--- config.mk ---
export PLATFORM = ihp-sg13g2
export DESIGN_NAME = vliw_imem_fetch
export DESIGN_NICKNAME = d
export VERILOG_FILES = /design/src/rtl/vliw_pkg.sv /design/src/rtl/vliw_imem_lane_sel.sv /design/src/rtl/vliw_imem_fetch.sv
export SDC_FILE = /design/constraint.sdc
export NUM_CORES = 1
export LEC_CHECK = 0
export BUFFER_PORTS_ARGS = -buffer_cell sg13g2_buf_2
export CAP_MARGIN = 10
export CORE_ASPECT_RATIO = 0.9
export CORE_UTILIZATION = 29
export CTS_BUF_LIST = sg13g2_buf_8
export CTS_CLUSTER_SIZE = 4
export DETAILED_ROUTE_END_ITERATION = 6
export PLACE_DENSITY = 0.5
export SLEW_MARGIN = 15
export SYNTH_ARGS = -nofsm -noshare
export SYNTH_HDL_FRONTEND = slang
export SYNTH_SLANG_ARGS = --single-unit
export TNS_END_PERCENT = 100
--- constraint.sdc ---
create_clock -name clk -period 1.6 [get_ports clk]
set_input_delay 0 -clock clk [delete_from_list [all_inputs] [get_ports clk]]
set_output_delay 0 -clock clk [all_outputs]
set_load 0.02 [all_outputs]
--- src/rtl/vliw_pkg.sv ---
// Shared types and helpers for the VLIW instruction-memory fetch block.
package vliw_pkg;

    typedef enum logic [1:0] {
        PROG  = 2'd0,
        RUN   = 2'd1,
        DRAIN = 2'd2
    } state_t;

    localparam int HW_WIDTH_DEF = 16;
    localparam int DEPTH_DEF    = 32;
    localparam int ISSUE_DEF    = 2;

    typedef struct packed {
        logic        hit;
        logic [31:0] idx;
    } lane_pick_t;

    // Maps a lane address onto a storage index; a miss means the lane reads as zero.
    function automatic lane_pick_t lane_pick(input logic [31:0] a, input logic [31:0] depth,
                                             input logic wrap);
        lane_pick_t p;
        p.hit = 1'b0;
        p.idx = '0;
        if (a < depth) begin
            p.hit = 1'b1;
            p.idx = a;
        end else if (wrap) begin
            p.hit = 1'b1;
            p.idx = a - depth;
        end
        return p;
    endfunction

endpackage

--- src/rtl/vliw_imem_lane_sel.sv ---
// One bundle lane: selects mem[pc+LANE] with wrap-or-zero handling past the end.
module vliw_imem_lane_sel
    import vliw_pkg::*;
#(
    parameter int HW_WIDTH = HW_WIDTH_DEF,
    parameter int DEPTH    = DEPTH_DEF,
    parameter int WRAP     = 0,
    parameter int LANE     = 0,
    localparam int AW      = (DEPTH > 1) ? $clog2(DEPTH) : 1
) (
    input  logic [HW_WIDTH-1:0] mem [DEPTH],
    input  logic [AW-1:0]       pc,
    output logic [HW_WIDTH-1:0] data
);

    logic [AW+3:0] addr;
    lane_pick_t    pick;

    always_comb begin
        addr = (AW+4)'(pc) + (AW+4)'(LANE);
        pick = lane_pick(32'(addr), 32'(DEPTH), WRAP != 0);
        data = '0;
        for (int unsigned i = 0; i < DEPTH; i++) begin
            if (pick.hit && pick.idx == 32'(i))
                data = mem[i[AW-1:0]];
        end
    end

endmodule

--- src/rtl/vliw_imem_fetch.sv ---
// Instruction memory with a halted-core load port and a stallable one-cycle bundle fetch port.
module vliw_imem_fetch
    import vliw_pkg::*;
#(
    parameter int HW_WIDTH = HW_WIDTH_DEF,
    parameter int DEPTH    = DEPTH_DEF,
    parameter int ISSUE    = ISSUE_DEF,
    parameter int WRAP     = 0,
    localparam int AW      = (DEPTH > 1) ? $clog2(DEPTH) : 1
) (
    input  logic                      clk,
    input  logic                      reset,
    input  logic                      ld_valid,
    input  logic [AW-1:0]             ld_addr,
    input  logic [HW_WIDTH-1:0]       ld_data,
    output logic                      ld_ready,
    input  logic                      go,
    input  logic                      halt,
    input  logic                      fetch_req,
    input  logic [AW-1:0]             fetch_pc,
    output logic                      fetch_ready,
    output logic                      bundle_valid,
    output logic [ISSUE*HW_WIDTH-1:0] bundle,
    input  logic                      bundle_ready,
    output logic                      oob_err,
    output logic [1:0]                state
);

    localparam logic [AW:0] DEPTH_W = (AW+1)'(DEPTH);

    state_t                     st;
    logic [HW_WIDTH-1:0]        mem  [DEPTH];
    logic [HW_WIDTH-1:0]        lane [ISSUE];
    logic [ISSUE*HW_WIDTH-1:0]  next_bundle;
    logic                       ld_fire;
    logic                       fetch_fire;
    logic                       ld_in_range;
    logic                       pc_in_range;

    for (genvar k = 0; k < ISSUE; k++) begin : g_lane
        vliw_imem_lane_sel #(
            .HW_WIDTH(HW_WIDTH),
            .DEPTH   (DEPTH),
            .WRAP    (WRAP),
            .LANE    (k)
        ) u_lane (
            .mem (mem),
            .pc  (fetch_pc),
            .data(lane[k])
        );
    end

    always_comb begin
        ld_ready    = (st == PROG);
        // halt blocks acceptance in the same cycle so no new bundle enters the drain
        fetch_ready = (st == RUN) && !halt && (!bundle_valid || bundle_ready);
        ld_fire     = ld_valid && ld_ready;
        fetch_fire  = fetch_req && fetch_ready;
        ld_in_range = {1'b0, ld_addr} < DEPTH_W;
        pc_in_range = {1'b0, fetch_pc} < DEPTH_W;
        state       = st;
        next_bundle = '0;
        for (int unsigned k = 0; k < ISSUE; k++) begin
            if (pc_in_range)
                next_bundle[k*HW_WIDTH +: HW_WIDTH] = lane[k];
        end
    end

    always_ff @(posedge clk) begin
        if (reset) begin
            st           <= PROG;
            bundle_valid <= 1'b0;
            bundle       <= '0;
            oob_err      <= 1'b0;
            mem          <= '{default: '0};
        end else begin
            if (ld_fire) begin
                if (ld_in_range)
                    mem[ld_addr] <= ld_data;
                else
                    oob_err <= 1'b1;
            end

            if (fetch_fire) begin
                bundle_valid <= 1'b1;
                bundle       <= next_bundle;
                if (!pc_in_range)
                    oob_err <= 1'b1;
            end else if (bundle_valid && bundle_ready) begin
                bundle_valid <= 1'b0;
            end

            unique case (st)
                PROG:    if (go) st <= RUN;
                RUN:     if (halt) st <= DRAIN;
                DRAIN:   if (!bundle_valid || bundle_ready) st <= PROG;
                default: st <= PROG;
            endcase
        end
    end

endmodule

==> metrics.txt, run 1 <==
# TYPE chip_impl_metric gauge
chip_impl_metric{name="hold_violations",unit=""} 0
chip_impl_metric{name="achievable-frequency",unit="MHz"} 617
chip_impl_metric{name="placementRows",unit=""} 110
chip_impl_metric{name="postSynthAreaPerCell",unit="µm²"} 16.1
chip_impl_metric{name="final_core_util",unit="%"} 35.4
chip_impl_metric{name="die_area",unit="µm²"} 226000
chip_impl_metric{name="floorplan.initialDensity",unit="%"} 29.2
chip_impl_metric{name="grt_use_total",unit="%"} 12.5
chip_impl_metric{name="final_critical_path_setup_slack",unit="ns"} -0.0207
chip_impl_metric{name="synthCells",unit=""} 3502
chip_impl_metric{name="power.leakage",unit="nW"} 8120
chip_impl_metric{name="maxCapViolations",unit=""} 0
chip_impl_metric{name="wl_per_cell",unit="µm"} 48.6
chip_impl_metric{name="fin_nets",unit=""} 4622
chip_impl_metric{name="nFillCells",unit=""} 12581
chip_impl_metric{name="numClockSinks",unit=""} 547
chip_impl_info{name="gr-max-usage-layer",value="Metal2"} 1
chip_impl_info{name="synth.top_cells.by_area",value="sg13g2_dfrbpq_1 (48%), sg13g2_nand2_1 (9.7%), sg13g2_a22oi_1 (8.6%)"} 1
chip_impl_metric{name="synth_top_area_share",unit="%"} 47.6
chip_impl_metric{name="critical_path.max_stage_delay",unit="ns"} 0.19
chip_impl_info{name="cp_slowest_cell",value="sg13g2_dfrbpq_2"} 1
chip_impl_metric{name="global_route.usage.metal3",unit="%"} 22.7
chip_impl_metric{name="pre_cts_ws",unit="ns"} -0.336
chip_impl_metric{name="io-pin-count",unit=""} 71
chip_impl_metric{name="wl_metal2",unit="µm"} 90400
chip_impl_metric{name="number_of_antenna_violations_at_the_first_check_in_global_routing",unit=""} 6
chip_impl_metric{name="post_drt_via_cell_ratio",unit=""} 6.93
chip_impl_metric{name="grt_first_pass_wirelength",unit="µm"} 298000
chip_impl_metric{name="post_synth_instance_area",unit="µm²"} 56400
chip_impl_info{name="worst_hold_class",value="input port to register"} 1
chip_impl_info{name="most_numerous_cell_in_the_yosys_netlist",value="sg13g2_nand2_1"} 1
chip_impl_metric{name="detail_route.first_pass.iterations",unit=""} 5
chip_impl_info{name="worstPathCellList",value="buf_8, nor2_2, buf_8, nand3b_1, buf_1, nor2_2, nand2_1, buf_1, buf_1, nand2_1, a21oi_1"} 1
chip_impl_metric{name="routed-wl-metal3",unit="µm"} 112000
chip_impl_metric{name="slew_headroom",unit="%"} 80.8
chip_impl_metric{name="htree_levels",unit=""} 5
chip_impl_metric{name="critPathMaxFanout",unit=""} 5
chip_impl_metric{name="grtUsagemetal4",unit="%"} 1.15
chip_impl_metric{name="use_metal2",unit="%"} 25.3
chip_impl_info{name="synth.top_cells.by_count",value="sg13g2_nand2_1 (752), sg13g2_dfrbpq_1 (547), sg13g2_a21oi_1 (475)"} 1
chip_impl_metric{name="max-vdd-ir-drop",unit="µV"} 11900
chip_impl_metric{name="tapcell.inserted",unit=""} 0
chip_impl_info{name="endpoint_kind",value="register"} 1
chip_impl_metric{name="pwr_density_cell",unit="nW/µm²"} 502
chip_impl_info{name="cts-root-buf",value="sg13g2_buf_8"} 1
chip_impl_metric{name="setup_skew_after_layout",unit="ns"} 0.0227
chip_impl_metric{name="route.detailed.drc",unit=""} 0
chip_impl_metric{name="ys_types",unit=""} 37
chip_impl_metric{name="post_route_cells_drive_above_1_share",unit="%"} 19.3
chip_impl_metric{name="final-setup-viol-count",unit=""} 5
chip_impl_metric{name="ys_ff_latch",unit=""} 547
chip_impl_metric{name="first_global_vias",unit=""} 30557
chip_impl_metric{name="count_of_yosys_warnings_during_synthesis",unit=""} 1
chip_impl_metric{name="number_of_max_fanout_violations_in_the_final_report",unit=""} 1
chip_impl_metric{name="worstMarginPinSlew",unit="ns"} 0.481
chip_impl_metric{name="timing_max_transition_violations_final",unit=""} 0
chip_impl_info{name="postSynth.topFlopCell",value="sg13g2_dfrbpq_1"} 1
chip_impl_metric{name="grt_start_max_net_pins",unit=""} 17
chip_impl_metric{name="required",unit="ns"} 1.92
chip_impl_metric{name="routed_wirelength",unit="µm"} 224000
chip_impl_info{name="cts_tree",value="built"} 1
chip_impl_metric{name="clock_latency",unit="ns"} 0.47
chip_impl_metric{name="crit_arrival",unit="ns"} 1.94
chip_impl_info{name="cpMostUsedCell",value="sg13g2_buf_1"} 1
chip_impl_metric{name="clock_tree.buffer_depth",unit=""} 4
chip_impl_metric{name="place.detailed.hpwl",unit="µm"} 172000
chip_impl_metric{name="dieHeight",unit="µm"} 453
chip_impl_metric{name="detailedRoute.firstIterationViolations",unit=""} 3244
chip_impl_metric{name="placer_congestion_estimate",unit=""} 0.590
chip_impl_info{name="worst_setup_path_start_kind",value="register"} 1
chip_impl_metric{name="synth_seq_area_share",unit="%"} 47.6
chip_impl_metric{name="worst_hold_slack",unit="ns"} 0.120
chip_impl_metric{name="area_growth_syn_to_layout",unit="%"} 21.2
chip_impl_metric{name="layout_worst_path_cycle_share",unit="%"} 101
chip_impl_metric{name="core_area",unit="µm²"} 193000
chip_impl_metric{name="port-buffer-count",unit=""} 69
chip_impl_info{name="run_status",value="complete, but fails checks"} 1
chip_impl_metric{name="period_minus_slack",unit="ns"} 1.62
chip_impl_info{name="grt_setup_unrepaired",value="yes"} 1
chip_impl_metric{name="cts-buffers-inserted",unit=""} 186
chip_impl_metric{name="drt.antenna.violating_nets",unit=""} 0
chip_impl_metric{name="cts.reportedPaths.clkPinSlew",unit="ns"} 0.03
chip_impl_info{name="synth_largest_area_cell",value="sg13g2_dfrbpq_1"} 1
chip_impl_metric{name="die_x",unit="µm"} 500
chip_impl_info{name="failed_checks",value="fanout limit, setup timing"} 1
chip_impl_info{name="timing.setup.critical_path_class",value="register to register"} 1
chip_impl_metric{name="route.vias.total",unit=""} 31865
chip_impl_metric{name="total_congestion_overflow",unit=""} 0
chip_impl_metric{name="route.metal4.wl",unit="µm"} 16800
-- final cells by class --
type / instances / area [µm²] / share of cell area (%)
Antenna cell: 3 / 16.3 / 0.0239
Clock buffer: 195 / 4600 / 6.73
Clock inverter: 1 / 5.44 / 0.00797
Inverter: 22 / 123 / 0.181
Multi-Input combinational cell: 2512 / 23900 / 35.0
Sequential cell: 547 / 26800 / 39.2
Tie cell: 548 / 3980 / 5.82
Timing Repair Buffer: 772 / 8890 / 13.0
-- stage by stage --
stage | instances | TNS [ns] | area, µm² | total power, mW
2_1_floorplan | 4048 | 0 | 60300 | 19.7
3_3_place_gp | 4353 | -6.71 | 61900 | 20.3
3_5_place_dp | 4353 | -7.26 | 61900 | 20.3
4_1_cts | 4581 | -0.00196 | 67200 | 34.1
5_1_grt | 4598 | -3.34 | 68300 | 35.0
6_report | 4600 | -0.0600 | 68300 | 34.3
-- cells in the final DEF (no fill, tap or decap), types with 7 or more instances in the layout --
master | synthesis | layout
sg13g2_a21oi_1 | 475 | 464
sg13g2_a21oi_2 | 80 | 91
sg13g2_a221oi_1 | 16 | 16
sg13g2_a22oi_1 | 447 | 447
sg13g2_and2_1 | 22 | 21
sg13g2_buf_1 | 133 | 332
sg13g2_buf_16 | 13 | 7
sg13g2_buf_2 | 82 | 216
sg13g2_buf_4 | 109 | 79
sg13g2_buf_8 | 82 | 305
sg13g2_dfrbpq_1 | 547 | 546
sg13g2_dlygate4sd3_1 | 0 | 28
sg13g2_inv_1 | 20 | 21
sg13g2_mux2_1 | 27 | 27
sg13g2_nand2_1 | 752 | 743
sg13g2_nand2_2 | 100 | 109
sg13g2_nand2b_1 | 154 | 152
sg13g2_nand3_1 | 29 | 29
sg13g2_nand3b_1 | 11 | 11
sg13g2_nand4_1 | 109 | 109
sg13g2_nor2_1 | 57 | 45
sg13g2_nor2_2 | 20 | 32
sg13g2_nor2b_1 | 12 | 9
sg13g2_nor3_1 | 42 | 36
sg13g2_nor3_2 | 10 | 16
sg13g2_nor4_1 | 24 | 14
sg13g2_nor4_2 | 5 | 15
sg13g2_o21ai_1 | 89 | 89
sg13g2_or2_1 | 11 | 9
sg13g2_tiehi | 1 | 547
-- path summary, 6_finish.rpt --
kind | from | endpoint | slack [ns] | cells past startpoint
max | state[0]$_SDFFE_PP0P_ | mem[381]$_SDFFE_PP0P_ | -0.02 | 11
min reg2reg | mem[507]$_SDFFE_PP0P_ | mem[507]$_SDFFE_PP0P_ | 0.30 | 2
max reg2reg | state[0]$_SDFFE_PP0P_ | mem[381]$_SDFFE_PP0P_ | -0.02 | 11
min | ld_addr[3] | mem[471]$_SDFFE_PP0P_ | 0.12 | 6
-- worst max-delay path, delay by kind of cell (launching register included) --
| family | cells | cell delay [ns] |
|---|---|---|
| AND/OR/NAND/NOR | 5 | 0.60 |
| buffers and inverters | 5 | 0.64 |
| flip-flops | 1 | 0.19 |
| AO/OA/AOI/OAI | 1 | 0.06 |
-- power by group --
group	total (mW)	switching [mW]	internal, mW
sequential	18.7	0.0774	18.7
clock	13.9	4.99	8.93
combinational	1.61	1.16	0.452
total	34.3	6.23	28.0
-- flip-flops by register name (all words and copies together) (netlist names) --
| name | count |
|---|---|
| bundle_valid | 1 |
| bundle | 32 |
| state | 2 |
| mem | 512 |
-- kinds of logic (layout without fill, tap and decap cells) --
family | count (synthesis) | after routing | synth area share, %
buffers and inverters | 441 | 990 | 10.5
DFF | 547 | 547 | 47.6
and+or+nand+nor | 1372 | 1372 | 20.7
AOI/OAI and AO/OA | 1113 | 1113 | 20.3
muxes | 27 | 27 | 0.869
other | 2 | 551 | 0.0258
-- metal layers --
metal | vias up | share of wire (%)
Metal4 | 271 | 7.5
Metal3 | 2047 | 50
Metal5 | - | 2.1
Metal2 | 15146 | 40
Metal1 | 14401 | -
-- repair_timing --
action,CTS,global route
gates resized for setup,33,149
setup buffers,5,16
endpoints found under the setup margin,151,342
pin swaps,2,22
endpoints found under the hold margin,312,2
hold buffers,27,1
(Power assumes the default switching activity.)
==> run 2, diff against run 1 <==
--- a/config.mk
+++ b/config.mk
@@ -5,6 +5,7 @@
 export SDC_FILE = /design/constraint.sdc
 export NUM_CORES = 1
 export LEC_CHECK = 0
+export ABC_AREA = 1
 export BUFFER_PORTS_ARGS = -buffer_cell sg13g2_buf_2
 export CAP_MARGIN = 10
 export CORE_ASPECT_RATIO = 0.9
@@ -12,7 +13,7 @@
 export CTS_BUF_LIST = sg13g2_buf_8
 export CTS_CLUSTER_SIZE = 4
 export DETAILED_ROUTE_END_ITERATION = 6
-export PLACE_DENSITY = 0.5
+export PLACE_DENSITY = 0.49
 export SLEW_MARGIN = 15
 export SYNTH_ARGS = -nofsm -noshare
 export SYNTH_HDL_FRONTEND = slang
==> run 2 against run 1 <==
The flow finishes with violations (fanout limit). Critical path depth shrank 3. Cell area increased by 3.3%. Cell count up 18%. Combinational power up 7%. Sequential cell count stayed put. Synthesized cell count grew 23%. Register-to-register slack better by 0.07 ns. Clock power is essentially flat. Critical endpoint is now bundle[8]$_SDFFE_PP0P_. Largest cell class unchanged.
==> metrics.txt, run 2 <==
# TYPE chip_impl_metric gauge
chip_impl_metric{name="largest_register_ff_count",unit=""} 512
chip_impl_metric{name="crit_arrival",unit="ns"} 1.88
chip_impl_metric{name="timing.hold.worst_path_depth",unit=""} 4
chip_impl_metric{name="die_area",unit="µm²"} 248000
chip_impl_metric{name="routed_wirelength",unit="µm"} 230000
chip_impl_metric{name="worst-r2r-setup-slack",unit="ns"} 0.05
chip_impl_metric{name="worst_hold_slack",unit="ns"} 0.164
chip_impl_metric{name="io-pin-count",unit=""} 71
chip_impl_metric{name="cell_count_final_fillers_out",unit=""} 5412
chip_impl_info{name="gr-max-usage-layer",value="Metal2"} 1
chip_impl_metric{name="clkPwrFrac",unit="%"} 40.5
chip_impl_metric{name="max-vdd-ir-drop",unit="µV"} 25600
chip_impl_metric{name="post_drt_via_cell_ratio",unit=""} 6.19
chip_impl_metric{name="dieHeight",unit="µm"} 474
chip_impl_info{name="failed_checks",value="fanout limit"} 1
chip_impl_metric{name="power.leakage",unit="nW"} 9110
chip_impl_metric{name="p_sw_share",unit="%"} 18.5
chip_impl_metric{name="drt.antenna.violating_nets",unit=""} 0
chip_impl_metric{name="tns",unit="ns"} 0
chip_impl_info{name="worstPathCellList",value="nand3b_1, nor3_2, buf_8, buf_4, buf_4, buf_4, o21ai_1, nor2_2"} 1
chip_impl_metric{name="number_of_max_fanout_violations_in_the_final_report",unit=""} 1
chip_impl_metric{name="critPathMaxFanout",unit=""} 8
chip_impl_metric{name="p_int",unit="mW"} 28.1
chip_impl_metric{name="detailedRoute.firstIterationViolations",unit=""} 2708
chip_impl_metric{name="worstMarginPinSlew",unit="ns"} 0.535
chip_impl_metric{name="post_route_cells_drive_above_1_share",unit="%"} 13.6
chip_impl_metric{name="grt_first_pass_wirelength",unit="µm"} 307000
chip_impl_metric{name="detail_route.first_pass.iterations",unit=""} 5
chip_impl_metric{name="numClockSinks",unit=""} 547
chip_impl_info{name="postSynth.topFlopCell",value="sg13g2_dfrbpq_1"} 1
chip_impl_metric{name="route.vias.total",unit=""} 33502
chip_impl_metric{name="clock_latency",unit="ns"} 0.48
chip_impl_metric{name="nFillCells",unit=""} 14344
chip_impl_metric{name="global_route.usage.metal3",unit="%"} 21.7
chip_impl_metric{name="htree_levels",unit=""} 5
chip_impl_metric{name="n_antenna_cell",unit=""} 0
chip_impl_metric{name="pwr_density_cell",unit="nW/µm²"} 490
chip_impl_metric{name="timing_max_transition_violations_final",unit=""} 0
chip_impl_metric{name="count_of_yosys_warnings_during_synthesis",unit=""} 1
chip_impl_metric{name="grtUsagemetal4",unit="%"} 0.459
chip_impl_info{name="worst_reg2reg_startpoint",value="state[0]$_SDFFE_PP0P_"} 1
chip_impl_info{name="synth.top_cells.by_count",value="sg13g2_o21ai_1 (889), sg13g2_nand2_1 (720), sg13g2_dfrbpq_1 (547)"} 1
chip_impl_info{name="endpoint_kind",value="register"} 1
chip_impl_metric{name="clock_tree.buffer_depth",unit=""} 4
chip_impl_metric{name="route.detailed.drc",unit=""} 0
chip_impl_metric{name="hold_violations",unit=""} 0
chip_impl_info{name="cts_tree",value="built"} 1
chip_impl_info{name="whs_endpoint",value="mem[16]$_SDFFE_PP0P_"} 1
chip_impl_info{name="synth.top_cells.by_area",value="sg13g2_dfrbpq_1 (43%), sg13g2_o21ai_1 (13%), sg13g2_nand2_1 (8.4%)"} 1
chip_impl_info{name="worst_r2r_endpoint",value="bundle[8]$_SDFFE_PP0P_"} 1
chip_impl_info{name="final_common_cell",value="sg13g2_o21ai_1"} 1
chip_impl_metric{name="comb_power_share",unit="%"} 5.0
chip_impl_metric{name="floorplan.initialDensity",unit="%"} 29.3
chip_impl_metric{name="synth_top_area_share",unit="%"} 43.1
chip_impl_metric{name="achievable-frequency",unit="MHz"} 646
chip_impl_metric{name="required",unit="ns"} 1.93
chip_impl_metric{name="cts.reportedPaths.clkPinSlew",unit="ns"} 0.03
chip_impl_info{name="most_numerous_cell_in_the_yosys_netlist",value="sg13g2_o21ai_1"} 1
chip_impl_metric{name="slew_headroom",unit="%"} 78.7
chip_impl_metric{name="use_metal2",unit="%"} 24.9
chip_impl_info{name="cp_slowest_cell",value="sg13g2_o21ai_1"} 1
chip_impl_info{name="worst_setup_path_start_kind",value="register"} 1
chip_impl_info{name="cts-root-buf",value="sg13g2_buf_8"} 1
chip_impl_info{name="cpLargestDelayFamily",value="buffers and inverters"} 1
chip_impl_metric{name="placer_congestion_estimate",unit=""} 0.536
chip_impl_info{name="cpMostUsedCell",value="sg13g2_buf_4"} 1
chip_impl_info{name="run_status",value="complete, but fails checks"} 1
chip_impl_info{name="grt_setup_unrepaired",value="no"} 1
chip_impl_metric{name="post_synth_instance_area",unit="µm²"} 62200
chip_impl_metric{name="power_frac_seq",unit="%"} 54.5
chip_impl_metric{name="fin_nets",unit=""} 5437
chip_impl_metric{name="layout_worst_path_cycle_share",unit="%"} 96.8
chip_impl_metric{name="area_growth_syn_to_layout",unit="%"} 13.5
chip_impl_metric{name="core_area",unit="µm²"} 212000
chip_impl_metric{name="setup_skew_after_layout",unit="ns"} 0.0269
chip_impl_metric{name="worst-path-buf-inv",unit=""} 4
chip_impl_metric{name="placementRows",unit=""} 115
chip_impl_metric{name="ys_types",unit=""} 27
chip_impl_metric{name="synthCells",unit=""} 4320
chip_impl_metric{name="reg2reg_depth",unit=""} 8
chip_impl_metric{name="port-buffer-count",unit=""} 69
chip_impl_metric{name="number_of_antenna_violations_at_the_first_check_in_global_routing",unit=""} 3
chip_impl_metric{name="timing.critical_path.depth",unit=""} 8
chip_impl_info{name="timing.setup.critical_path_class",value="register to register"} 1
chip_impl_info{name="worst_hold_class",value="input port to register"} 1
chip_impl_info{name="layout.cells.most_common_list",value="sg13g2_o21ai_1 (889), sg13g2_nand2_1 (720), sg13g2_tiehi (547)"} 1
chip_impl_metric{name="p_switching",unit="mW"} 6.41
chip_impl_metric{name="grt_use_total",unit="%"} 11.8
chip_impl_metric{name="tapcell.inserted",unit=""} 0
chip_impl_metric{name="grt_start_max_net_pins",unit=""} 17
chip_impl_metric{name="synth_seq_area_share",unit="%"} 43.1
chip_impl_metric{name="postSynthAreaPerCell",unit="µm²"} 14.4
chip_impl_info{name="largest-register",value="mem"} 1
chip_impl_metric{name="die_x",unit="µm"} 523
chip_impl_metric{name="period_minus_slack",unit="ns"} 1.55
chip_impl_metric{name="ys_ff_latch",unit=""} 547
chip_impl_info{name="worst_hold_startpoint",value="ld_data[0]"} 1
chip_impl_info{name="synth_largest_area_cell",value="sg13g2_dfrbpq_1"} 1
chip_impl_metric{name="first_global_vias",unit=""} 31980
chip_impl_metric{name="dp_cells",unit=""} 5172
chip_impl_metric{name="wl_per_cell",unit="µm"} 42.5
chip_impl_metric{name="critical_path.max_stage_delay",unit="ns"} 0.28
chip_impl_metric{name="total_congestion_overflow",unit=""} 0
chip_impl_metric{name="cts-buffers-inserted",unit=""} 186
chip_impl_metric{name="maxCapViolations",unit=""} 0
chip_impl_metric{name="place.detailed.hpwl",unit="µm"} 180000
chip_impl_metric{name="final-setup-viol-count",unit=""} 0
[run 2: cell count changes after synthesis, moves of 43 or more]
cell             before  now
sg13g2_nand4_1      109   58
sg13g2_buf_16        13   72
sg13g2_buf_2         82   26
sg13g2_nor2_1        57  362
sg13g2_nand3_1       29   72
sg13g2_a21oi_1      475  530
sg13g2_o21ai_1       89  889
sg13g2_nand2b_1     154    1
sg13g2_a21oi_2       80   18
sg13g2_nand2_2      100   54
sg13g2_inv_1         20  528
sg13g2_a22oi_1      447    0
[run 2: worst min-delay path: cells and delay by family]
kind            cells  cell delay [ns]
compound gates      2             0.13
buf+inv             2             0.47
[run 2: layout make-up]
class                   instances  area, µm²  area share [%]
repair buffers                762       7990            11.3
clock buffers                 195       4600            6.52
inverters                     546       3070            4.35
tie cells                     548       3980            5.64
multi-input cells            2813      24100            34.2
clock inverters                 1       5.44         0.00771
flip-flops and latches        547      26800            38.0
[run 2: kinds of logic after synthesis]
logic type / count (synthesis) / share of synthesized area (%)
other: 2 / 0.0233
buffers and inverters: 958 / 18.1
flip-flops: 547 / 43.1
AO/OA/AOI/OAI: 1437 / 21.1
AND/OR/NAND/NOR: 1376 / 17.7
[run 2: power groups by stage]
stage / sequential [mW] / combinational [mW] / clock [mW]
CTS: 18.8 / 1.66 / 13.9
finish: 18.8 / 1.73 / 14.0
global placement: 19.0 / 1.60 / 0
floorplan: 19.0 / 1.06 / 0
detailed placement: 19.0 / 1.60 / 0
global route: 18.9 / 1.87 / 14.6
[run 2: worst max path at each step]
stage / from / endpoint
global route: state[0]$_SDFFE_PP0P_ / mem[495]$_SDFFE_PP0P_
floorplan: state[1]$_SDFFE_PP0P_ / mem[360]$_SDFFE_PP0P_
detailed placement: state[1]$_SDFFE_PP0P_ / bundle[8]$_SDFFE_PP0P_
CTS: state[1]$_SDFFE_PP0P_ / mem[178]$_SDFFE_PP0P_
global placement: state[1]$_SDFFE_PP0P_ / bundle[8]$_SDFFE_PP0P_
finish: state[0]$_SDFFE_PP0P_ / bundle[8]$_SDFFE_PP0P_
[run 2: metal layers]
metal	routed length, µm	vias to the layer above
Metal1	-	16017
Metal2	98700	15910
Metal3	116000	1490
Metal4	13700	85
Metal5	1390	-
[run 2: what timing repair did]
item | in CTS | in global routing
hold endpoints to repair | 285 | 0
pin swaps | 2 | 2
hold buffers | 31 | 0
endpoints found under the setup margin | 4 | 32
setup buffers | 2 | 11
gates resized for setup | 3 | 1
[run 2: metrics by stage]
step / worst slack (ns) / power [mW] / utilization, % / instance area, µm²
6_report: 0.0512 / 34.6 / 33.3 / 70600
4_1_cts: 0.00199 / 34.4 / 33.2 / 70400
5_1_grt: 0.00631 / 35.3 / 33.3 / 70600
2_1_floorplan: 0.358 / 20.0 / - / 66200
3_5_place_dp: -0.177 / 20.6 / 30.8 / 65300
3_3_place_gp: -0.161 / 20.6 / 30.8 / 65300
